--- src/rtl/tt_serial_pkg.sv ---
// Shared definitions for the tt_serial_reporter output path: FSM state
// encoding, frame length constants and the parity helper.
// Optional feature macro: TT_SERIAL_PARITY_EN (adds an even-parity bit).
package tt_serial_pkg;

    typedef enum logic [2:0] {
        ST_IDLE   = 3'd0,
        ST_START  = 3'd1,
        ST_DATA   = 3'd2,
        ST_PARITY = 3'd3,
        ST_STOP   = 3'd4
    } tx_state_e;

    localparam int FRAME_BITS_8N1 = 10;
    localparam int FRAME_BITS_8E1 = 11;

`ifdef TT_SERIAL_PARITY_EN
    localparam int FRAME_BITS = FRAME_BITS_8E1;
`else
    localparam int FRAME_BITS = FRAME_BITS_8N1;
`endif

    // Even parity: the parity bit makes the total count of ones even.
    function automatic logic even_parity(input logic [7:0] b);
        return ^b;
    endfunction

endpackage

--- src/rtl/tt_serial_fifo.sv ---
// Small synchronous byte FIFO. Pointers carry one extra wrap bit so that
// full and empty are told apart by the MSB compare; level is the pointer
// difference. Pushes while full and pops while empty are ignored.
module tt_serial_fifo #(
    parameter int DEPTH = 4
) (
    input  logic                     clk,
    input  logic                     rst_n,
    input  logic                     push,
    input  logic [7:0]               din,
    input  logic                     pop,
    output logic [7:0]               dout,
    output logic                     full,
    output logic                     empty,
    output logic [$clog2(DEPTH):0]   level
);
    import tt_serial_pkg::*;

    localparam int AW = $clog2(DEPTH);

    logic [AW:0] wr_ptr_q, wr_ptr_d;
    logic [AW:0] rd_ptr_q, rd_ptr_d;
    logic [7:0]  mem_q [DEPTH];

    assign empty = (wr_ptr_q == rd_ptr_q);
    assign full  = (wr_ptr_q[AW] != rd_ptr_q[AW]) &&
                   (wr_ptr_q[AW-1:0] == rd_ptr_q[AW-1:0]);
    assign level = wr_ptr_q - rd_ptr_q;
    assign dout  = mem_q[rd_ptr_q[AW-1:0]];

    // Advance pointers on accepted push/pop; they wrap naturally.
    always_comb begin
        wr_ptr_d = wr_ptr_q;
        rd_ptr_d = rd_ptr_q;
        if (push && !full) begin
            wr_ptr_d = wr_ptr_q + 1'b1;
        end
        if (pop && !empty) begin
            rd_ptr_d = rd_ptr_q + 1'b1;
        end
    end

    // Pointer registers, cleared by the asynchronous reset.
    always_ff @(posedge clk or negedge rst_n) begin
        if (!rst_n) begin
            wr_ptr_q <= '0;
            rd_ptr_q <= '0;
        end else begin
            wr_ptr_q <= wr_ptr_d;
            rd_ptr_q <= rd_ptr_d;
        end
    end

    // Storage needs no reset; only slots between the pointers are ever read.
    always_ff @(posedge clk) begin
        if (push && !full) begin
            mem_q[wr_ptr_q[AW-1:0]] <= din;
        end
    end

endmodule

--- src/rtl/tt_serial_reporter.sv ---
// Serial result reporter: bytes arrive on a valid/ready port, are buffered
// in tt_serial_fifo and leave on tx as UART-style frames (start, 8 data bits
// LSB first, optional even parity, stop). tx is registered and idles high.
// Optional feature macro: TT_SERIAL_PARITY_EN.
//
// Handshake: a byte moves on a rising clk edge where data_valid and
// data_ready are both high. data_ready depends only on ena, rst_n and the
// registered FIFO full flag, never on data_valid; a producer may hold
// data_valid until it sees data_ready. Valid while full drops the byte and
// sets the sticky overflow flag.
module tt_serial_reporter #(
    parameter int CLK_DIV    = 4,
    parameter int FIFO_DEPTH = 4
) (
    input  logic                          clk,
    input  logic                          rst_n,
    input  logic                          ena,
    input  logic [7:0]                    data_in,
    input  logic                          data_valid,
    output logic                          data_ready,
    output logic                          tx,
    output logic                          busy,
    output logic                          overflow,
    output logic [$clog2(FIFO_DEPTH):0]   fifo_level
);
    import tt_serial_pkg::*;

    localparam int DW = (CLK_DIV > 2) ? $clog2(CLK_DIV) : 1;
    localparam logic [DW-1:0] DIV_LOAD = DW'(CLK_DIV - 1);

    tx_state_e      state_q, state_d;
    logic [DW-1:0]  div_cnt_q, div_cnt_d;
    logic [2:0]     bit_cnt_q, bit_cnt_d;
    logic [7:0]     shift_q, shift_d;
    logic           tx_q, tx_d;
    logic           overflow_q, overflow_d;
`ifdef TT_SERIAL_PARITY_EN
    logic           parity_q, parity_d;
`endif

    logic           fifo_full, fifo_empty;
    logic [7:0]     fifo_dout;
    logic           push, pop;
    logic           div_done;
    logic           start_frame;

    // Ready is held low during reset so nothing is accepted before release.
    assign data_ready = rst_n & ena & ~fifo_full;
    assign push       = data_valid & data_ready;
    assign div_done   = (div_cnt_q == '0);

    tt_serial_fifo #(
        .DEPTH (FIFO_DEPTH)
    ) u_fifo (
        .clk   (clk),
        .rst_n (rst_n),
        .push  (push),
        .din   (data_in),
        .pop   (pop),
        .dout  (fifo_dout),
        .full  (fifo_full),
        .empty (fifo_empty),
        .level (fifo_level)
    );

    // Frame sequencer: next state, bit timing, pop decision and next tx level.
    always_comb begin
        state_d     = state_q;
        div_cnt_d   = div_cnt_q;
        bit_cnt_d   = bit_cnt_q;
        shift_d     = shift_q;
        start_frame = 1'b0;
`ifdef TT_SERIAL_PARITY_EN
        parity_d    = parity_q;
`endif

        if (state_q != ST_IDLE) begin
            div_cnt_d = div_done ? DIV_LOAD : div_cnt_q - DW'(1);
        end

        case (state_q)
            ST_IDLE: begin
                start_frame = ena && !fifo_empty;
            end
            ST_START: begin
                if (div_done) begin
                    state_d = ST_DATA;
                end
            end
            ST_DATA: begin
                if (div_done) begin
                    if (bit_cnt_q == 3'd7) begin
`ifdef TT_SERIAL_PARITY_EN
                        state_d = ST_PARITY;
`else
                        state_d = ST_STOP;
`endif
                    end else begin
                        bit_cnt_d = bit_cnt_q + 3'd1;
                        shift_d   = {1'b0, shift_q[7:1]};
                    end
                end
            end
            ST_PARITY: begin
                if (div_done) begin
                    state_d = ST_STOP;
                end
            end
            ST_STOP: begin
                if (div_done) begin
                    // Back-to-back frames: restart immediately when work waits.
                    if (ena && !fifo_empty) begin
                        start_frame = 1'b1;
                    end else begin
                        state_d = ST_IDLE;
                    end
                end
            end
            default: begin
                state_d = ST_IDLE;
            end
        endcase

        if (start_frame) begin
            state_d   = ST_START;
            shift_d   = fifo_dout;
            bit_cnt_d = 3'd0;
            div_cnt_d = DIV_LOAD;
`ifdef TT_SERIAL_PARITY_EN
            parity_d  = even_parity(fifo_dout);
`endif
        end
        pop = start_frame;

        // tx is registered, so it reflects the state being entered.
        case (state_d)
            ST_START:  tx_d = 1'b0;
            ST_DATA:   tx_d = shift_d[0];
`ifdef TT_SERIAL_PARITY_EN
            ST_PARITY: tx_d = parity_d;
`endif
            default:   tx_d = 1'b1;
        endcase

        overflow_d = overflow_q | (data_valid & ena & fifo_full);
    end

    // Sequencer and flag registers; reset abandons any frame, tx goes high.
    always_ff @(posedge clk or negedge rst_n) begin
        if (!rst_n) begin
            state_q    <= ST_IDLE;
            div_cnt_q  <= '0;
            bit_cnt_q  <= '0;
            shift_q    <= '0;
            tx_q       <= 1'b1;
            overflow_q <= 1'b0;
`ifdef TT_SERIAL_PARITY_EN
            parity_q   <= 1'b0;
`endif
        end else begin
            state_q    <= state_d;
            div_cnt_q  <= div_cnt_d;
            bit_cnt_q  <= bit_cnt_d;
            shift_q    <= shift_d;
            tx_q       <= tx_d;
            overflow_q <= overflow_d;
`ifdef TT_SERIAL_PARITY_EN
            parity_q   <= parity_d;
`endif
        end
    end

    assign tx       = tx_q;
    assign overflow = overflow_q;
    assign busy     = (state_q != ST_IDLE) | ~fifo_empty;

endmodule
--- config.mk ---
export PLATFORM = asap7
export DESIGN_NAME = tt_serial_reporter
export DESIGN_NICKNAME = d
export VERILOG_FILES = /design/src/rtl/tt_serial_pkg.sv /design/src/rtl/tt_serial_fifo.sv /design/src/rtl/tt_serial_reporter.sv
export SDC_FILE = /design/constraint.sdc
export NUM_CORES = 1
export LEC_CHECK = 0
export BUFFER_PORTS_ARGS = -buffer_cell BUFx2_ASAP7_75t_R
export CAP_MARGIN = 0
export CORE_UTILIZATION = 35
export CORNER = TC
export DETAILED_ROUTE_END_ITERATION = 10
export HOLD_SLACK_MARGIN = 8.0
export MAX_ROUTING_LAYER = M5
export SYNTH_ARGS = -nofsm -noshare
export SYNTH_HDL_FRONTEND = slang
export SYNTH_SLANG_ARGS = --single-unit
--- constraint.sdc ---
# times in ps, capacitances in fF
create_clock -name clk -period 730 [get_ports clk]
set_input_delay 36.5 -clock clk [delete_from_list [all_inputs] [get_ports clk]]
set_output_delay 36.5 -clock clk [all_outputs]
set_load 5 [all_outputs]
--- asap7_excerpts/config.mk ---
# From asap7/config.mk (excerpt)
# A value set with ?= is a default, which the design's own settings replace.
export DONT_USE_CELLS          = *x1p*_ASAP7* *xp*_ASAP7*
export DONT_USE_CELLS          += SDF* ICG*
export IO_PLACER_H             ?= M4
export IO_PLACER_V             ?= M5
export MIN_ROUTING_LAYER       ?= M2
export MIN_CLK_ROUTING_LAYER   ?= M4
export MAX_ROUTING_LAYER       ?= M7
--- asap7_excerpts/tech.lef ---
# From asap7/lef/asap7_tech_1x_201209.lef (excerpt)
LAYER M2
  TYPE ROUTING ;
  DIRECTION HORIZONTAL ;
  WIDTH 0.018 ;
  PITCH 0.045 0.036 ;
END M2
LAYER M3
  TYPE ROUTING ;
  DIRECTION VERTICAL ;
  PITCH 0.036 ;
  WIDTH 0.018 ;
END M3
LAYER M4
  TYPE ROUTING ;
  DIRECTION HORIZONTAL ;
  PITCH 0.048 ;
  WIDTH 0.024 ;
END M4
LAYER M5
  TYPE ROUTING ;
  DIRECTION VERTICAL ;
  PITCH 0.048 ;
  WIDTH 0.024 ;
END M5
LAYER M6
  TYPE ROUTING ;
  DIRECTION HORIZONTAL ;
  PITCH 0.064 ;
  WIDTH 0.032 ;
END M6
LAYER M7
  TYPE ROUTING ;
  DIRECTION VERTICAL ;
  PITCH 0.064 ;
  WIDTH 0.032 ;
  TYPE ROUTING ;
  DIRECTION VERTICAL ;
END M7
# From asap7/lef/asap7sc7p5t_28_R_1x_220121a.lef (excerpt)
SITE asap7sc7p5t
  CLASS CORE ;
  SIZE 0.054 BY 0.270 ;
END asap7sc7p5t
--- asap7_excerpts/setRC.tcl ---
# From asap7/setRC.tcl (excerpt)
# kohm/um and fF/um, for estimates until the routed wires are extracted.
set_layer_rc -layer M2 -resistance 4.62311E-02 -capacitance 1.84542E-01
set_layer_rc -layer M3 -resistance 3.63251E-02 -capacitance 1.53955E-01
set_layer_rc -layer M4 -resistance 2.03083E-02 -capacitance 1.89434E-01
set_layer_rc -layer M5 -resistance 1.93005E-02 -capacitance 1.71593E-01
set_layer_rc -layer M6 -resistance 1.18619E-02 -capacitance 1.76146E-01
set_layer_rc -layer M7 -resistance 1.25311E-02 -capacitance 1.47030E-01
set_wire_rc -signal -resistance 3.23151E-02 -capacitance 1.73323E-01
set_wire_rc -clock -resistance 5.13971E-02 -capacitance 1.44549E-01
--- asap7_excerpts/cells.lib ---
/* An excerpt, not the whole library; the values are those that the flow read. Cells: for some kinds
   of gate, the type with the most instances after synthesis of run 1. Some cells of the worst setup
   path after layout of run 1 are included. Delay tables are given for some arcs of that path, cut
   to the rows and columns near its slews and loads. Where several tables fit an arc's edges, the
   slowest sets its delay; tables that set no delay on this path are left out. All files have the
   units and conditions of the first. Other cells, attributes and tables are omitted. */
/* asap7/lib/NLDM/asap7sc7p5t_AO_RVT_TT_nldm_211120.lib.gz */
library (asap7sc7p5t_AO_RVT_TT_nldm_211120) {
  delay_model : table_lookup;
  capacitive_load_unit (1,ff);
  leakage_power_unit : "1pW";
  time_unit : "1ps";
  voltage_unit : "1V";
  nom_temperature : 25;
  nom_voltage : 0.7;
  operating_conditions (PVT_0P7V_25C) {
    process : 1;
    temperature : 25;
    voltage : 0.7;
  }
  lu_table_template (delay_template_7x7_x1) {
    variable_1 : input_net_transition;
    variable_2 : total_output_net_capacitance;
  }
  cell (AO21x1_ASAP7_75t_R) {
    area : 0.08748;
    leakage_power () {
      value : 121.333;
    }
    pin (Y) {
      direction : output;
      function : "(A1 * A2) + (B)";
    }
    pin (A1) {
      direction : input;
      capacitance : 0.556025;
    }
    pin (A2) {
      direction : input;
      capacitance : 0.57002;
    }
    pin (B) {
      direction : input;
      capacitance : 0.570737;
    }
  }
  cell (AO21x2_ASAP7_75t_R) {
    area : 0.10206;
    pin (Y) {
      direction : output;
      function : "(A1 * A2) + (B)";
      timing () {
        related_pin : "B";
        timing_sense : positive_unate;
        timing_type : combinational;
        when : "(!A1 * A2)";
        cell_fall (delay_template_7x7_x1) {
          index_1 ("10, 20, 40");
          index_2 ("1.44, 2.88, 5.76");
          values ( \
            "26.6295, 30.1124, 35.8648", \
            "29.1894, 32.6963, 38.4512", \
            "34.1224, 37.5864, 43.2999" \
          );
        }
      }
    }
    pin (A1) {
      direction : input;
      capacitance : 0.556339;
    }
    pin (A2) {
      direction : input;
      capacitance : 0.5718;
    }
    pin (B) {
      direction : input;
      capacitance : 0.572446;
    }
  }
}
/* asap7/lib/NLDM/asap7sc7p5t_INVBUF_RVT_TT_nldm_220122.lib.gz */
library (asap7sc7p5t_INVBUF_RVT_TT_nldm_211120) {
  lu_table_template (delay_template_7x7_x1) {
    variable_1 : input_net_transition;
    variable_2 : total_output_net_capacitance;
  }
  cell (BUFx3_ASAP7_75t_R) {
    area : 0.08748;
    pin (Y) {
      direction : output;
      function : "A";
      timing () {
        related_pin : "A";
        timing_sense : positive_unate;
        timing_type : combinational;
        cell_fall (delay_template_7x7_x1) {
          index_1 ("20, 40");
          index_2 ("23.04, 46.08");
          values ( \
            "47.1618, 72.2073", \
            "53.6814, 78.6843" \
          );
        }
      }
    }
    pin (A) {
      direction : input;
      capacitance : 0.62959;
    }
  }
  cell (INVx1_ASAP7_75t_R) {
    area : 0.04374;
    leakage_power () {
      value : 51.1588;
    }
    pin (Y) {
      direction : output;
      function : "!A";
    }
    pin (A) {
      direction : input;
      capacitance : 0.619928;
    }
  }
}
/* asap7/lib/NLDM/asap7sc7p5t_OA_RVT_TT_nldm_211120.lib.gz */
library (asap7sc7p5t_OA_RVT_TT_nldm_211120) {
  lu_table_template (delay_template_7x7_x1) {
    variable_1 : input_net_transition;
    variable_2 : total_output_net_capacitance;
  }
  cell (OA31x2_ASAP7_75t_R) {
    area : 0.2187;
    pin (Y) {
      direction : output;
      function : "(A1 * B1) + (A2 * B1) + (A3 * B1)";
      timing () {
        related_pin : "A3";
        timing_sense : positive_unate;
        timing_type : combinational;
        cell_rise (delay_template_7x7_x1) {
          index_1 ("20, 40, 80");
          index_2 ("11.52, 23.04, 46.08");
          values ( \
            "51.8587, 74.8906, 120.668", \
            "57.6546, 80.714, 126.412", \
            "66.5204, 89.6147, 135.322" \
          );
        }
      }
    }
    pin (A1) {
      direction : input;
      capacitance : 0.881756;
    }
    pin (A2) {
      direction : input;
      capacitance : 0.886317;
    }
    pin (A3) {
      direction : input;
      capacitance : 1.06364;
    }
    pin (B1) {
      direction : input;
      capacitance : 0.5018;
    }
  }
}
/* asap7/lib/NLDM/asap7sc7p5t_SEQ_RVT_TT_nldm_220123.lib */
library (asap7sc7p5t_SEQ_RVT_TT_nldm_220123) {
  lu_table_template (delay_template_7x7) {
    variable_1 : input_net_transition;
    variable_2 : total_output_net_capacitance;
  }
  cell (DFFASRHQNx1_ASAP7_75t_R) {
    area : 0.37908;
    pin (QN) {
      direction : output;
      function : "IQN";
      timing () {
        related_pin : "CLK";
        timing_sense : non_unate;
        timing_type : rising_edge;
        cell_fall (delay_template_7x7) {
          index_1 ("10, 20, 40");
          index_2 ("0.72, 1.44, 2.88");
          values ( \
            "54.0278, 59.8579, 68.9454", \
            "57.3852, 63.2169, 72.3062", \
            "63.0432, 68.8819, 77.9739" \
          );
        }
      }
    }
    pin (CLK) {
      direction : input;
      capacitance : 0.462899;
    }
    pin (D) {
      direction : input;
      capacitance : 0.561679;
    }
    pin (RESETN) {
      direction : input;
      capacitance : 0.73979;
    }
    pin (SETN) {
      direction : input;
      capacitance : 1.07945;
    }
    ff (IQN,IQNN) {
      clear : "!SETN";
      clocked_on : "CLK";
      next_state : "!D";
      preset : "!RESETN";
    }
  }
  cell (DFFHQNx1_ASAP7_75t_R) {
    area : 0.2916;
    leakage_power () {
      value : 229.737;
    }
    pin (QN) {
      direction : output;
      function : "IQN";
    }
    pin (CLK) {
      direction : input;
      capacitance : 0.474736;
    }
    pin (D) {
      direction : input;
      capacitance : 0.558822;
    }
    ff (IQN,IQNN) {
      clocked_on : "CLK";
      next_state : "!D";
    }
  }
}
/* asap7/lib/NLDM/asap7sc7p5t_SIMPLE_RVT_TT_nldm_211120.lib.gz */
library (asap7sc7p5t_SIMPLE_RVT_TT_nldm_211120) {
  lu_table_template (delay_template_7x7_x1) {
    variable_1 : input_net_transition;
    variable_2 : total_output_net_capacitance;
  }
  cell (AND4x1_ASAP7_75t_R) {
    area : 0.10206;
    pin (Y) {
      direction : output;
      function : "(A * B * C * D)";
      timing () {
        related_pin : "D";
        timing_sense : positive_unate;
        timing_type : combinational;
        cell_rise (delay_template_7x7_x1) {
          index_1 ("20, 40, 80");
          index_2 ("11.52, 23.04");
          values ( \
            "78.6047, 124.145", \
            "81.3226, 126.866", \
            "85.8363, 131.424" \
          );
        }
      }
    }
    pin (A) {
      direction : input;
      capacitance : 0.59462;
    }
    pin (B) {
      direction : input;
      capacitance : 0.552521;
    }
    pin (C) {
      direction : input;
      capacitance : 0.549304;
    }
    pin (D) {
      direction : input;
      capacitance : 0.567779;
    }
  }
  cell (NAND2x1_ASAP7_75t_R) {
    area : 0.08748;
    leakage_power () {
      value : 91.2355;
    }
    pin (Y) {
      direction : output;
      function : "(!A) + (!B)";
    }
    pin (A) {
      direction : input;
      capacitance : 0.990183;
    }
    pin (B) {
      direction : input;
      capacitance : 0.990331;
    }
  }
  cell (NOR2x1_ASAP7_75t_R) {
    area : 0.08748;
    leakage_power () {
      value : 82.0628;
    }
    pin (Y) {
      direction : output;
      function : "(!A * !B)";
    }
    pin (A) {
      direction : input;
      capacitance : 1.00136;
    }
    pin (B) {
      direction : input;
      capacitance : 1.01718;
    }
  }
  cell (XOR2x2_ASAP7_75t_R) {
    area : 0.16038;
    pin (Y) {
      direction : output;
      function : "(A * !B) + (!A * B)";
      timing () {
        related_pin : "A";
        timing_sense : negative_unate;
        timing_type : combinational;
        when : "B";
        cell_rise (delay_template_7x7_x1) {
          index_1 ("80, 160, 320");
          index_2 ("1.44, 2.88, 5.76");
          values ( \
            "49.7168, 53.4988, 60.0022", \
            "60.4818, 64.2792, 70.7983", \
            "75.8531, 79.6903, 86.2592" \
          );
        }
      }
    }
    pin (A) {
      direction : input;
      capacitance : 0.920837;
    }
    pin (B) {
      direction : input;
      capacitance : 0.972031;
    }
  }
}
## Word-level counts from Yosys, hierarchy flattened

Memories as Yosys holds them, arrays and structs flattened.
Cells that the tools add are included.
W data, S select, Z words.

- Bits in registers: 24
- RAM bits: 32
- Input port bits: 12
- Output and inout port bits: 7
- Word-level logic and storage cells: 73
- Memories kept: 1

Memory list:

| memory | words | width | rd ports | clocked after Yosys merged registers in | write ports | RTL line | source |
|---|---|---|---|---|---|---|---|
| u_fifo.mem_q | 4 | 8 | 1 | 0 | 1 | tt_serial_fifo.sv:23 | `logic [7:0] mem_q [DEPTH];` |

- Add/subtract/negate cells: 5
- Eq/ne operators: 11
- Mux-type cells: 25
- Bitwise operators: 9
- Reduce and logical (&&, ||, !) cells: 13

Operators with widths:

| cell | number |
|---|---|
| $mux W3 | 11 |
| $mux W8 | 4 |
| $pmux W3 S5 | 1 |
| $add A3 B1 Y3 const B | 3 |
| $eq A3 B2 Y1 const B | 3 |
| $eq A3 B1 Y1 const B | 2 |
| $eq A3 B3 Y1 const B | 2 |
| $mux W2 | 3 |
| $reduce_bool A2 Y1 | 3 |
| $and A1 B1 Y1 | 5 |
| $logic_and A1 B1 Y1 | 4 |
| $mux W1 | 4 |
| $pmux W1 S2 | 2 |
| $eq A3 B3 Y1 | 1 |
| $logic_not A3 Y1 | 1 |
| $reduce_and A3 Y1 | 1 |
| $reduce_bool A3 Y1 | 1 |
| $sub A3 B3 Y3 | 1 |
| $eq A2 B2 Y1 | 1 |
| $logic_not A1 Y1 | 2 |
| $logic_not A2 Y1 | 1 |
| $ne A2 B1 Y1 const B | 1 |
| $not A1 Y1 | 2 |
| $or A1 B1 Y1 | 2 |
| 2 further kinds | 2 |

## Logic depth before layout (Yosys ltp)

Gate-level depths: netlist of run 1.

- Depth in word-level cells: 9
- Gate-level depth with buffers: 8

## Modules after synthesis

Synthesis of run 1 repeated with hierarchy kept, for this count alone.

- Cell total of the unflattened synthesis: 297
- Area total of the unflattened synthesis: 41.203 um^2

By module, submodules not included:

| module | times used | cells each | area each (um^2) |
|---|---|---|---|
| tt_serial_fifo | 1 | 191 | 26.463 |
| tt_serial_reporter | 1 | 106 | 14.740 |

## Least setup slack after synthesis of run 1

No wires, ideal clock.

- Path type: register to register
- Start point: register u_fifo.rd_ptr_q[1]
- End point: register u_fifo.rd_ptr_q[2]
- Arrival: 275.6 ps
- Data required time: 711.1 ps
- Setup slack: 435.4 ps
- Cell stages (with the launch flop): 8
- Buffers on the path: 2
- Cell sequence: DFFASRHQNx1 -> BUFx4f -> XOR2x2 -> OA31x2 -> NAND2x1 -> BUFx3 -> OR3x1 -> XOR2x2

- Cells in the longest elaborated chain, start to end: 7

RTL lines:

| element | RTL line | source |
|---|---|---|
| start, declared | tt_serial_fifo.sv:22 | `logic [AW:0] rd_ptr_q, rd_ptr_d;` |
| start signal, assigned | tt_serial_fifo.sv:50 | `rd_ptr_q <= rd_ptr_d;` |
| $eq A3 B3 Y1 | tt_serial_fifo.sv:25 | `assign empty = (wr_ptr_q == rd_ptr_q);` |
| $logic_not A1 Y1 | tt_serial_fifo.sv:38, tt_serial_reporter.sv:83, tt_serial_reporter.sv:112 |  |
| $logic_and A1 B1 Y1 | tt_serial_reporter.sv:83, tt_serial_reporter.sv:112 |  |
| $mux W1 | tt_serial_reporter.sv:112 | `if (ena && !fifo_empty) begin` |
| $mux W1 | tt_serial_reporter.sv:110 | `if (div_done) begin` |
| $pmux W1 S2 | tt_serial_reporter.sv:81 | `case (state_q)` |
| $logic_and A1 B1 Y1 | tt_serial_fifo.sv:38 | `if (pop && !empty) begin` |

Parallel ways exist; a longest one is shown, timed or not.
A chain may end at the register's enable or synchronous reset.

## Worst setup path after layout of run 1

- Start point: register u_fifo.rd_ptr_q[1]
- End point: memory u_fifo.mem_q[0][7]

- Cells in the longest elaborated chain, start to end: 8

RTL lines:

| element | RTL line | source |
|---|---|---|
| $eq A2 B2 Y1 (*) | tt_serial_fifo.sv:27 | `(wr_ptr_q[AW-1:0] == rd_ptr_q[AW-1:0]);` |
| $logic_and A1 B1 Y1 (*) | tt_serial_fifo.sv:26 | `assign full = (wr_ptr_q[AW] != rd_ptr_q[AW]) &&` |
| $not A1 Y1 | tt_serial_reporter.sv:48 | `assign data_ready = rst_n & ena & ~fifo_full;` |
| $and A1 B1 Y1 | tt_serial_reporter.sv:48 |  |
| $and A1 B1 Y1 | tt_serial_reporter.sv:49 | `assign push = data_valid & data_ready;` |
| $logic_and A1 B1 Y1 (*) | tt_serial_fifo.sv:56 | `if (push && !full) begin` |
| $mux W1 (*) | tt_serial_fifo.sv:56 |  |
| $mux W1 (not written as such) (*) | tt_serial_fifo.sv:57 | `mem_q[wr_ptr_q[AW-1:0]] <= din;` |
| end, declared | tt_serial_fifo.sv:23 |  |

Every way passes the cells marked *; elsewhere a longest branch is shown, timed or not.

## The excerpt's cells in the synthesized netlist of run 1

Instances and area:

| cell | number | total area (um^2) |
|---|---|---|
| AO21x1 | 46 | 4.024 |
| INVx1 | 36 | 1.575 |
| DFFHQNx1 | 32 | 9.331 |
| NOR2x1 | 30 | 2.624 |
| NAND2x1 | 26 | 2.274 |
| DFFASRHQNx1 | 24 | 9.098 |
| XOR2x2 | 5 | 0.802 |
| AND4x1 | 5 | 0.510 |
| AO21x2 | 4 | 0.408 |
| OA31x2 | 3 | 0.656 |
| BUFx3 | 1 | 0.087 |
| other types (18) | 90 | 9.871 |
| total | 302 | 41.261 |

## Worst setup path after layout of run 1, arc by arc

Extracted parasitics: loads include the wires, and delays are computed at the effective capacitance, not at the whole load.

- Path type: register to register
- Launch clock arrival: 59.2 ps

Arcs:

| cell | arc | edges | wire delay to the input (ps) | input transition (ps) | output load (fF) | cell delay (ps) |
|---|---|---|---|---|---|---|
| DFFASRHQNx1 | CLK to QN | rise to fall | 0.0 | 31.5 | 0.67 | 60.2 |
| BUFx3 | A to Y | fall to fall | 0.0 | 20.3 | 31.37 | 51.6 |
| XOR2x2 | A to Y | fall to rise | 5.7 | 85.0 | 3.62 | 55.7 |
| OA31x2 | A3 to Y | rise to rise | 0.3 | 23.8 | 11.72 | 51.6 |
| AND4x1 | D to Y | rise to rise | 3.7 | 61.8 | 14.56 | 94.5 |
| NOR2x1 | B to Y | rise to fall | 2.8 | 140.3 | 0.63 | 24.3 |
| AO21x2 | B to Y | fall to fall | 0.0 | 27.3 | 0.73 | 29.3 |

- Arrival: 439.0 ps
- Data required time: 789.9 ps
- Setup slack: 350.9 ps

==> impl_metrics.py, run 1 <==
metrics = {
    "detailed_routing": {
        "vias": 2651,
        "drcViolationCount": 0,
        "ant_nets": 0,
        "drt-initial-drc-count": 65,
        "drt_wl_total_um": 719,
        "wl_per_cell_um": 1.692,
        "viasPerCell": 6.238,
        "firstDrtPassIters": 2,
    },
    "synthesis": {
        "yosysMostFrequentCell": "AO21x1",
        "synth_area_leaders": "DFFHQNx1 23%, DFFASRHQNx1 22%, AO21x1 9.8%",
        "synthArstFlopShare_pct": 42.86,
        "seq_area_frac_synth_pct": 44.66,
        "ys_ff_latch": 56,
        "syn_inst": 302,
        "synth_cell_types": 29,
        "synth_common_cells": "46 x AO21x1, 36 x INVx1, 32 x DFFHQNx1",
        "synth_top_area_share_pct": 22.61,
        "yosysTopAreaCell": "DFFHQNx1",
        "synth_area_um2": 41.26,
        "syn-mean-instance-area_um2": 0.1366,
        "synth_warnings": 1,
        "yosys_most_used_dff": "DFFHQNx1",
    },
    "worst_setup_path": {
        "slowest_delay_ps": 94,
        "path_class": "reg -> reg",
        "cp_max_fo": 36,
        "required_ps": 790,
        "regToRegStartpoint": "u_fifo.rd_ptr_q[1]$_DFFE_PN0P_",
        "endpoint": "u_fifo.mem_q[0][7]$_DFFE_PP_",
        "reg2reg_depth": 6,
        "worstPathArrival_ps": 439,
        "start_kind": "flip-flop",
        "rr_endpoint": "u_fifo.mem_q[0][7]$_DFFE_PP_",
        "r2r_setup_slack_ps": 351,
        "crit_path_end_kind": "flip-flop",
        "crit_path_cell_trace": "BUFx3 -> XOR2x2 -> OA31x2 -> AND4x1 -> NOR2x1 -> AO21x2",
        "cpMaxStageDelayCell": "AND4x1",
        "startpoint": "u_fifo.rd_ptr_q[1]$_DFFE_PN0P_",
    },
    "sta": {
        "finalCriticalPeriod_ps": 379.1,
        "hold_viol": 0,
        "finalSetupViolCount": 0,
        "slew-limit-headroom_pct": 56.14,
        "final.setup.tns_ps": 0,
        "skew_ps": 5.119,
        "fin_crit_sh_pct": 51.93,
        "fmax_mhz": 2638,
        "setup_ws_ps": 350.9,
        "worst_pin_slew_ps": 140.4,
        "fin_hold_ws_ps": 9.773,
        "drv_slew": 0,
        "rsz0062_at_grt": "no",
    },
    "global_routing": {
        "track_usage_pct": 7.144,
        "first_global_vias": 2352,
        "grt_start_max_net_pins": 37,
        "grt.overflow.total": 0,
        "grt_pass1_wl_um": 1174,
    },
    "clocking": {
        "cts_tree": "done",
        "cts.sinks": 56,
        "cts-root-buf": "BUFx4",
        "htreeDepth": 2,
        "clock_path_buffers": 2,
        "numCtsBuffers": 5,
        "cts_setup_buffers": 0,
        "clk_latency_ps": 61,
        "path_clk_slew_ps": 31,
    },
    "power": {
        "p_leak_nw": 30.81,
        "p_per_area_nw_per_um2": 11610,
        "vdd_drop_max_uv": 3579,
    },
    "finish": {
        "syn2layout_area_growth_pct": 11.98,
        "antennaDiodeCount": 0,
        "drive_gt1_share_pct": 27.38,
        "nets": 359,
        "fin_cells": 425,
        "stdcell_area_um2": 46.20,
    },
    "placed_design": {
        "hpwl_um": 505.4,
        "dp.cells": 404,
        "dpl-instance-area_um2": 43.78,
        "port_buffers": 18,
        "gp_congestion": 0.5523,
        "pre_cts_slack_ps": 356.8,
    },
    "job": {
        "drv_cap": 0,
    },
    "status": {
        "status": "complete, no violations",
    },
    "floorplan": {
        "ioPinCount": 19,
        "coreArea_um2": 113.7,
        "initial_core_util_pct": 36.28,
        "placementRows": 39,
        "dieArea_um2": 165.3,
        "dieWidth_um": 12.86,
        "die_h_um": 12.86,
    },
    "min_path": {
        "hold_path.class": "in -> async",
    },
}
[placed cells by master, fill, tap and decap left out, types with 2 or more instances in the layout]
cell type / n
AO21x1: 46
INVx1: 36
DFFHQNx1: 32
BUFx2: 31
NOR2x1: 30
NAND2x1: 26
DFFASRHQNx1: 24
TIEHIx1: 24
OA211x2: 15
OA21x2: 15
AND3x1: 12
OR3x1: 9
XNOR2x2: 6
AND2x2: 5
XOR2x2: 5
AND4x1: 5
BUFx4: 5
AO21x2: 4
OA31x2: 3
OAI21x1: 2
OR2x2: 2
AOI21x1: 2
[registers in the layout, indices dropped and copies added (netlist names)]
| name | cells |
|---|---|
| u_fifo.mem_q | 32 |
| shift_q | 8 |
| bit_cnt_q | 3 |
| state_q | 3 |
| u_fifo.rd_ptr_q | 3 |
| u_fifo.wr_ptr_q | 3 |
| div_cnt_q | 2 |
| overflow | 1 |
| tx | 1 |
[routing by layer]
| metal | GRT usage, % | wire length (um) | vias up |
|---|---|---|---|
| M7 | - | 0 | - |
| M1 | - | - | 1055 |
| M4 | 1.450 | 37 | 13 |
| M2 | 14.06 | 328 | 1497 |
| M6 | - | 0 | 0 |
| M5 | 1.272 | 13 | 0 |
| M3 | 10.10 | 340 | 86 |
[worst min-delay path by stage]
stage / endpoint / slack, ps / start / depth (start not counted)
after floorplan: tx$_DFF_PN1_ / 10 / rst_n / 0
after global routing: tx$_DFF_PN1_ / 9 / rst_n / 4
final: tx$_DFF_PN1_ / 10 / rst_n / 4
after detailed placement: state_q[2]$_DFF_PN0_ / 60 / rst_n / 1
after global placement: div_cnt_q[0]$_DFFE_PN0P_ / 59 / rst_n / 1
after CTS: tx$_DFF_PN1_ / 10 / rst_n / 4
[power breakdown]
group	total, mW	switching (mW)	leakage [nW]	internal [mW]
registers	0.211	0.0416	11.5	0.169
logic	0.262	0.124	17.5	0.138
clock network	0.0636	0.0307	1.76	0.0329
[worst max-delay path, delay by kind of cell, from the launching register on]
kind	cells	cell delay [ps]
compound gates	2	81
xor+xnor	1	56
buf+inv	1	52
flops	1	60
simple gates	2	119
[cell families after synthesis]
logic type      count (synthesis)  synth area share (%)
simple gates                   91                 19.72
xor+xnor                       11                 4.276
fa+ha+maj                       1                0.4947
flops                          56                 44.66
other cells                     1                0.1060
compound gates                 88                 21.70
buf+inv                        54                 9.046
[through the flow]
step	total power, mW	util, %
CTS	0.5376	40.63
detailed placement	0.4753	38.50
global placement	0.4749	38.50
finish	0.5362	40.63
floorplan	0.4493	-
global route	0.5563	40.63
[cell type report]
cell class,count,area [um^2]
clock buffer,7,1.152
clock inverter,1,0.3208
fill,549,67.52
inverter,36,1.575
multi-input combinational,191,19.06
sequential,56,18.43
tap,78,2.274
tie,24,1.050
timing repair buffer,32,2.347
[repair_timing]
item	CTS	global route
gates resized for setup	0	0
hold endpoints to repair	55	0
hold buffers	13	0
Power figures use the tool's default switching activity.
==> run 2, diff against run 1 <==
Settings changed: ABC_AREA from default to 1.
Clock period 730 ps to 316 ps, I/O delays scaled along.
==> run 2 against run 1 <==
Die area is 29% higher. Critical path depth down 1. Via count grew 26%. First-iteration DRC count is 54% lower. Critical endpoint is now fifo_level[2]. Clock power grew 76%.
==> impl_metrics.py, run 2 <==
metrics = {
    "status": {
        "status": "complete, no violations",
    },
    "synthesis": {
        "ys_ff_latch": 56,
        "syn-mean-instance-area_um2": 0.1349,
        "yosysMostFrequentCell": "INVx1",
        "synth_area_um2": 55.58,
        "synth_area_leaders": "DFFHQNx1 17%, DFFASRHQNx1 16%, OAI21x1 12%",
        "synth_warnings": 1,
        "yosys_most_used_dff": "DFFHQNx1",
        "synth_common_cells": "64 x INVx1, 55 x OAI21x1, 44 x NAND2x1",
        "syn_inst": 412,
        "synth_top_area_share_pct": 16.79,
        "synthArstFlopShare_pct": 42.86,
        "yosysTopAreaCell": "DFFHQNx1",
        "synth_cell_types": 30,
        "seq_area_frac_synth_pct": 33.16,
    },
    "floorplan": {
        "initial_core_util_pct": 35.72,
        "ioPinCount": 19,
        "placementRows": 46,
        "die_h_um": 14.60,
        "coreArea_um2": 155.6,
        "dieWidth_um": 14.60,
        "dieArea_um2": 213.2,
    },
    "power": {
        "sw_frac_of_total_pct": 48.00,
        "power.total_mw": 1.453,
        "clockPowerShare_pct": 7.7,
        "power.internal_mw": 0.7555,
        "p_leak_nw": 43.34,
        "p_per_area_nw_per_um2": 23260,
        "switchingPower_mw": 0.6975,
        "seq_power_share_pct": 29.0,
        "combPwrFrac_pct": 63.3,
        "vdd_drop_max_uv": 5754,
    },
    "worst_setup_path": {
        "slowest_delay_ps": 65,
        "cpMaxStageDelayCell": "DFFASRHQNx1",
        "worstPathArrival_ps": 280,
        "r2r_setup_slack_ps": 23,
        "crit_path_cell_trace": "BUFx3 -> INVx1 -> FAx1 -> XNOR2x2 -> BUFx2",
        "start_kind": "flip-flop",
        "required_ps": 300,
        "path_class": "reg -> out",
        "cp_max_fo": 4,
        "crit_path_end_kind": "output pin",
    },
    "global_routing": {
        "grt.overflow.total": 0,
        "track_usage_pct": 7.540,
        "grt_pass1_wl_um": 1579,
        "first_global_vias": 3225,
        "grt_start_max_net_pins": 26,
    },
    "detailed_routing": {
        "drt-initial-drc-count": 30,
        "wl_m2_um": 395,
        "vias": 3341,
        "ant_nets": 0,
        "drcViolationCount": 0,
        "wl_per_cell_um": 1.659,
        "dr_wl_m4_um": 28,
        "viasPerCell": 5.821,
        "drt_wl_total_um": 952,
        "dr.max_layer_used": "M5",
        "m3_length_um": 501,
        "firstDrtPassIters": 2,
    },
    "min_path": {
        "hold_path.class": "in -> async",
    },
    "sta": {
        "rsz0062_at_grt": "no",
        "fmax_mhz": 3377,
        "finalCriticalPeriod_ps": 296.1,
        "fin_crit_sh_pct": 93.71,
        "final.setup.tns_ps": 0,
        "skew_ps": 4.553,
        "worst_pin_slew_ps": 101.4,
        "slew-limit-headroom_pct": 68.31,
        "finalSetupViolCount": 0,
        "hold_viol": 0,
        "drv_slew": 0,
    },
    "finish": {
        "antennaDiodeCount": 0,
        "final_cell_mix": "65 x INVx1, 55 x OAI21x1, 44 x NAND2x1",
        "fill_cells": 771,
        "syn2layout_area_growth_pct": 12.41,
        "drive_gt1_share_pct": 28.63,
        "nets": 494,
        "layout_commonest_cell": "INVx1",
        "largest_reg_flops": 32,
    },
    "job": {
        "drv_cap": 0,
    },
    "placed_design": {
        "hpwl_um": 732.7,
        "port_buffers": 18,
        "gp_congestion": 0.5602,
    },
    "clocking": {
        "numCtsBuffers": 5,
        "cts_tree": "done",
        "htreeDepth": 2,
        "path_clk_slew_ps": 32,
        "cts-root-buf": "BUFx4",
        "clock_path_buffers": 2,
        "cts.sinks": 56,
        "clk_latency_ps": 60,
    },
}
[run 2: changes by cell type in the layout (fill, tap and decap cells not counted), sizes merged, moves of 6 or more]
| cell | change |
|---|---|
| AOI21 | +6 |
| OA211 | -15 |
| AO21 | -38 |
| BUF | +29 |
| INV | +35 |
| OA21 | -8 |
| OAI21 | +53 |
| NAND3 | +38 |
| NAND2 | +52 |
| OR3 | -7 |
[run 2: metrics by stage]
step / worst slack (ps) / hold slack (ps) / cells / cell area, um^2 / utilization [%]
after CTS: 4.153 / 8.393 / 573 / 62.39 / 40.10
final: 19.88 / 6.937 / 574 / 62.48 / 40.15
after global placement: 28.40 / 47.67 / 541 / 59.79 / 38.43
after floorplan: 29.29 / -10.87 / 435 / 56.59 / -
after detailed placement: 27.60 / 46.84 / 541 / 59.79 / 38.43
after global routing: 9.031 / 8.759 / 574 / 62.48 / 40.15
[run 2: final cells by class]
type	count	area [um^2]	share of cell area (%)
Tie cell	24	1.050	1.680
Multi-Input combinational cell	263	31.27	50.06
Clock inverter	2	0.1166	0.1867
Inverter	69	3.091	4.947
Timing Repair Buffer	62	5.118	8.191
Clock buffer	6	0.7144	1.144
Tap cell	92	2.683	4.294
Sequential cell	56	18.43	29.50
[run 2: final timing paths]
| kind | end | cells after the start | start |
|---|---|---|---|
| max | fifo_level[2] | 5 | u_fifo.wr_ptr_q[1]$_DFFE_PN0P_ |
| min | div_cnt_q[1]$_DFFE_PN0P_ | 4 | rst_n |
| max reg2reg | u_fifo.mem_q[0][3]$_DFFE_PP_ | 9 | u_fifo.rd_ptr_q[0]$_DFFE_PN0P_ |
| min reg2reg | div_cnt_q[1]$_DFFE_PN0P_ | 1 | div_cnt_q[1]$_DFFE_PN0P_ |
| max in group asynchronous | tx$_DFF_PN1_ | 4 | rst_n |
| min in group clk | overflow$_DFF_PN0_ | 4 | data_valid |
[run 2: power by group through the flow]
stage,logic (mW),clock network (mW),registers [mW]
after floorplan,0.808,0,0.428
after global placement,0.905,0,0.435
after detailed placement,0.911,0,0.437
after CTS,0.925,0.114,0.424
after global routing,0.969,0.119,0.428
final,0.919,0.112,0.422
[run 2: worst max-delay path: cells and delay by family, from the launching register on]
family | cells | cell delay, ps
xor+xnor | 1 | 42
fa+ha+maj | 1 | 34
buf+inv | 3 | 78
flops | 1 | 65
[run 2: cells by family after synthesis]
group | after synthesis | share of synthesized area, %
compound gates | 85 | 17.16
xor+xnor | 10 | 2.886
fa+ha+maj | 1 | 0.3673
buf+inv | 92 | 10.49
flops | 56 | 33.16
other cells | 1 | 0.07870
simple gates | 167 | 35.86
[run 2: what timing repair did]
| action | in CTS | in global routing |
|---|---|---|
| gates resized for setup | 0 | 0 |
| hold buffers | 23 | 0 |
| setup buffers | 1 | 1 |
| setup endpoints to repair | 2 | 2 |
| endpoints found under the hold margin | 62 | 0 |
[run 2: metal layers]
layer  vias to the layer above  global-route usage [%]
M7                           -                       -
M6                           0                       -
M2                        1875                   12.85
M3                          52                   12.35
M1                        1392                       -
M5                           0                   1.559
M4                          22                   1.196
==> run 3, diff against run 2 <==
==> constraint.sdc (replaced) <==
# times in ps, capacitances in fF
create_clock -name clk -period 316 [get_ports clk]
set_input_delay 47.4 -clock clk [delete_from_list [all_inputs] [get_ports clk]]
set_output_delay 47.4 -clock clk [all_outputs]
set_load 5 [all_outputs]
==> run 3 against run 2 <==
Sequential power about the same. Clock-buffer cell count down 1. Worst hold slack better by 8.2 ps. Clock skew up 0.82 ps. Sequential share of layout area up 0.66 points. Cell count down 3.0%. Non-clock buffer count down 17. Utilization down 0.88 points. Cell area down 2.2%. Flip-flop and latch count unchanged. Total power up 0.31%. Largest cell class unchanged. Largest power group unchanged. Highest routed layer unchanged.
==> impl_metrics.py, run 3 (same netlist as run 2, synthesis figures left out) <==
metrics = {
    "placed_design": {
        "hpwl_um": 722.6,
        "port_buffers": 18,
        "gp_congestion": 0.5410,
        "dpl-instance-area_um2": 59.65,
    },
    "power": {
        "combPwrFrac_pct": 63.8,
        "sw_frac_of_total_pct": 48.22,
        "p_leak_nw": 41.89,
        "power.internal_mw": 0.7546,
        "vdd_drop_max_uv": 5565,
        "switchingPower_mw": 0.7029,
        "clockPowerShare_pct": 7.3,
        "p_per_area_nw_per_um2": 23850,
        "power.total_mw": 1.458,
        "seq_power_share_pct": 29.0,
    },
    "global_routing": {
        "first_global_vias": 3191,
        "grt.overflow.total": 0,
        "grt_pass1_wl_um": 1574,
        "grt_start_max_net_pins": 25,
        "track_usage_pct": 7.491,
    },
    "worst_setup_path": {
        "cp_max_fo": 2,
        "required_ps": 269,
        "worstPathArrival_ps": 260,
        "rr_endpoint": "shift_q[2]$_DFFE_PN0P_",
        "start_kind": "flip-flop",
        "r2r_setup_slack_ps": 27,
        "regToRegStartpoint": "div_cnt_q[0]$_DFFE_PN0P_",
        "crit_path_end_kind": "output pin",
        "path_class": "reg -> out",
        "startpoint": "u_fifo.wr_ptr_q[0]$_DFFE_PN0P_",
        "reg2reg_depth": 6,
    },
    "finish": {
        "finish.utilization_pct": 39.27,
        "largest_reg_flops": 32,
        "multiInputGateArea_um2": 31.27,
        "antennaDiodeCount": 0,
        "regArea_um2": 18.43,
        "stdcell_area_um2": 61.10,
        "nets": 477,
        "drive_gt1_share_pct": 26.24,
        "fill_cells": 774,
        "syn2layout_area_growth_pct": 9.942,
        "final_cell_mix": "64 x INVx1, 55 x OAI21x1, 44 x NAND2x1",
        "layout_commonest_cell": "INVx1",
    },
    "min_path": {
        "hold_path.class": "in -> reg",
        "min_from": "data_in[3]",
        "min_to": "u_fifo.mem_q[1][3]$_DFFE_PP_",
        "hold_depth": 3,
    },
    "sta": {
        "drv_slew": 0,
        "fin_crit_sh_pct": 97.40,
        "skew_ps": 5.369,
        "hold_viol": 0,
        "fmax_mhz": 3249,
        "finalCriticalPeriod_ps": 307.8,
        "finalSetupViolCount": 0,
        "worst_pin_slew_ps": 101.3,
        "rsz0062_at_grt": "yes",
        "slew-limit-headroom_pct": 68.34,
        "final.setup.tns_ps": 0,
    },
    "detailed_routing": {
        "drt_wl_total_um": 933,
        "viasPerCell": 5.910,
        "wl_per_cell_um": 1.675,
        "firstDrtPassIters": 2,
        "drcViolationCount": 0,
        "vias": 3292,
        "drt-initial-drc-count": 22,
        "ant_nets": 0,
    },
    "status": {
        "status": "complete, no violations",
    },
    "floorplan": {
        "ioPinCount": 19,
        "coreArea_um2": 155.6,
        "placementRows": 46,
        "dieArea_um2": 213.2,
        "die_h_um": 14.60,
        "initial_core_util_pct": 35.72,
        "dieWidth_um": 14.60,
    },
    "clocking": {
        "cts.sinks": 56,
        "clk_latency_ps": 62,
        "htreeDepth": 2,
        "cts-root-buf": "BUFx4",
        "cts_tree": "done",
        "clock_path_buffers": 2,
        "numCtsBuffers": 5,
        "path_clk_slew_ps": 35,
    },
    "job": {
        "drv_cap": 0,
    },
}
-- run 3: changes by cell type in the layout (fill, tap and decap cells not counted), sizes merged --
cell  previous run  this run
BUF             68        50
INV             71        72
-- run 3: metrics by stage --
step / cells / setup WS, ps / hold WS (ps)
after global routing: 557 / -2.360 / 13.79
after floorplan: 435 / 29.29 / 20.73
after global placement: 542 / 26.30 / 60.92
after detailed placement: 542 / 25.69 / 61.76
final: 557 / 8.206 / 15.10
after CTS: 556 / 0.3738 / 15.43
-- run 3: worst max path at each step --
stage	slack [ps]	to	cells past startpoint
2_1_floorplan	29	state_q[2]$_DFF_PN0_	7
3_3_place_gp	26	tx$_DFF_PN1_	8
3_5_place_dp	26	tx$_DFF_PN1_	8
4_1_cts	0.4	fifo_level[2]	5
5_1_grt	-2	fifo_level[2]	5
6_report	8	data_ready	5
-- run 3: layer usage --
layer | track usage [%] | up-vias | wire length, um
M2 | 13.52 | 1848 | 400
M4 | 1.084 | 18 | 25
M7 | - | - | 0
M5 | 1.442 | 0 | 25
M6 | - | 0 | 0
M3 | 11.79 | 68 | 481
M1 | - | 1358 | -
-- run 3: power groups by stage --
stage | clock [mW] | sequential (mW) | combinational, mW
after CTS | 0.108 | 0.423 | 0.930
after detailed placement | 0 | 0.438 | 0.906
after global routing | 0.114 | 0.428 | 0.978
final | 0.106 | 0.422 | 0.930
after floorplan | 0 | 0.428 | 0.808
after global placement | 0 | 0.437 | 0.901
-- run 3: timing repair --
action	in CTS	in global routing
gates resized for setup	1	4
pin swaps	1	0
hold endpoints to repair	11	0
hold buffers	1	0
setup buffers	5	1
endpoints found under the setup margin	4	3
-- run 3: layout make-up --
type,count,area share (%)
multi-input cells,263,51.18
flip-flops and latches,56,30.16
repair buffers,45,6.275
inverters,69,5.058
well taps,92,4.390
tie cells,24,1.718
clock buffers,5,0.8351
clock inverters,3,0.3818
-- run 3: critical path, cell delays in order, from the launching register on --
cell         delay [ps]
DFFASRHQNx1          69
BUFx3                27
XOR2x2               37
NOR2x2               14
AOI21x1              21
BUFx3                29
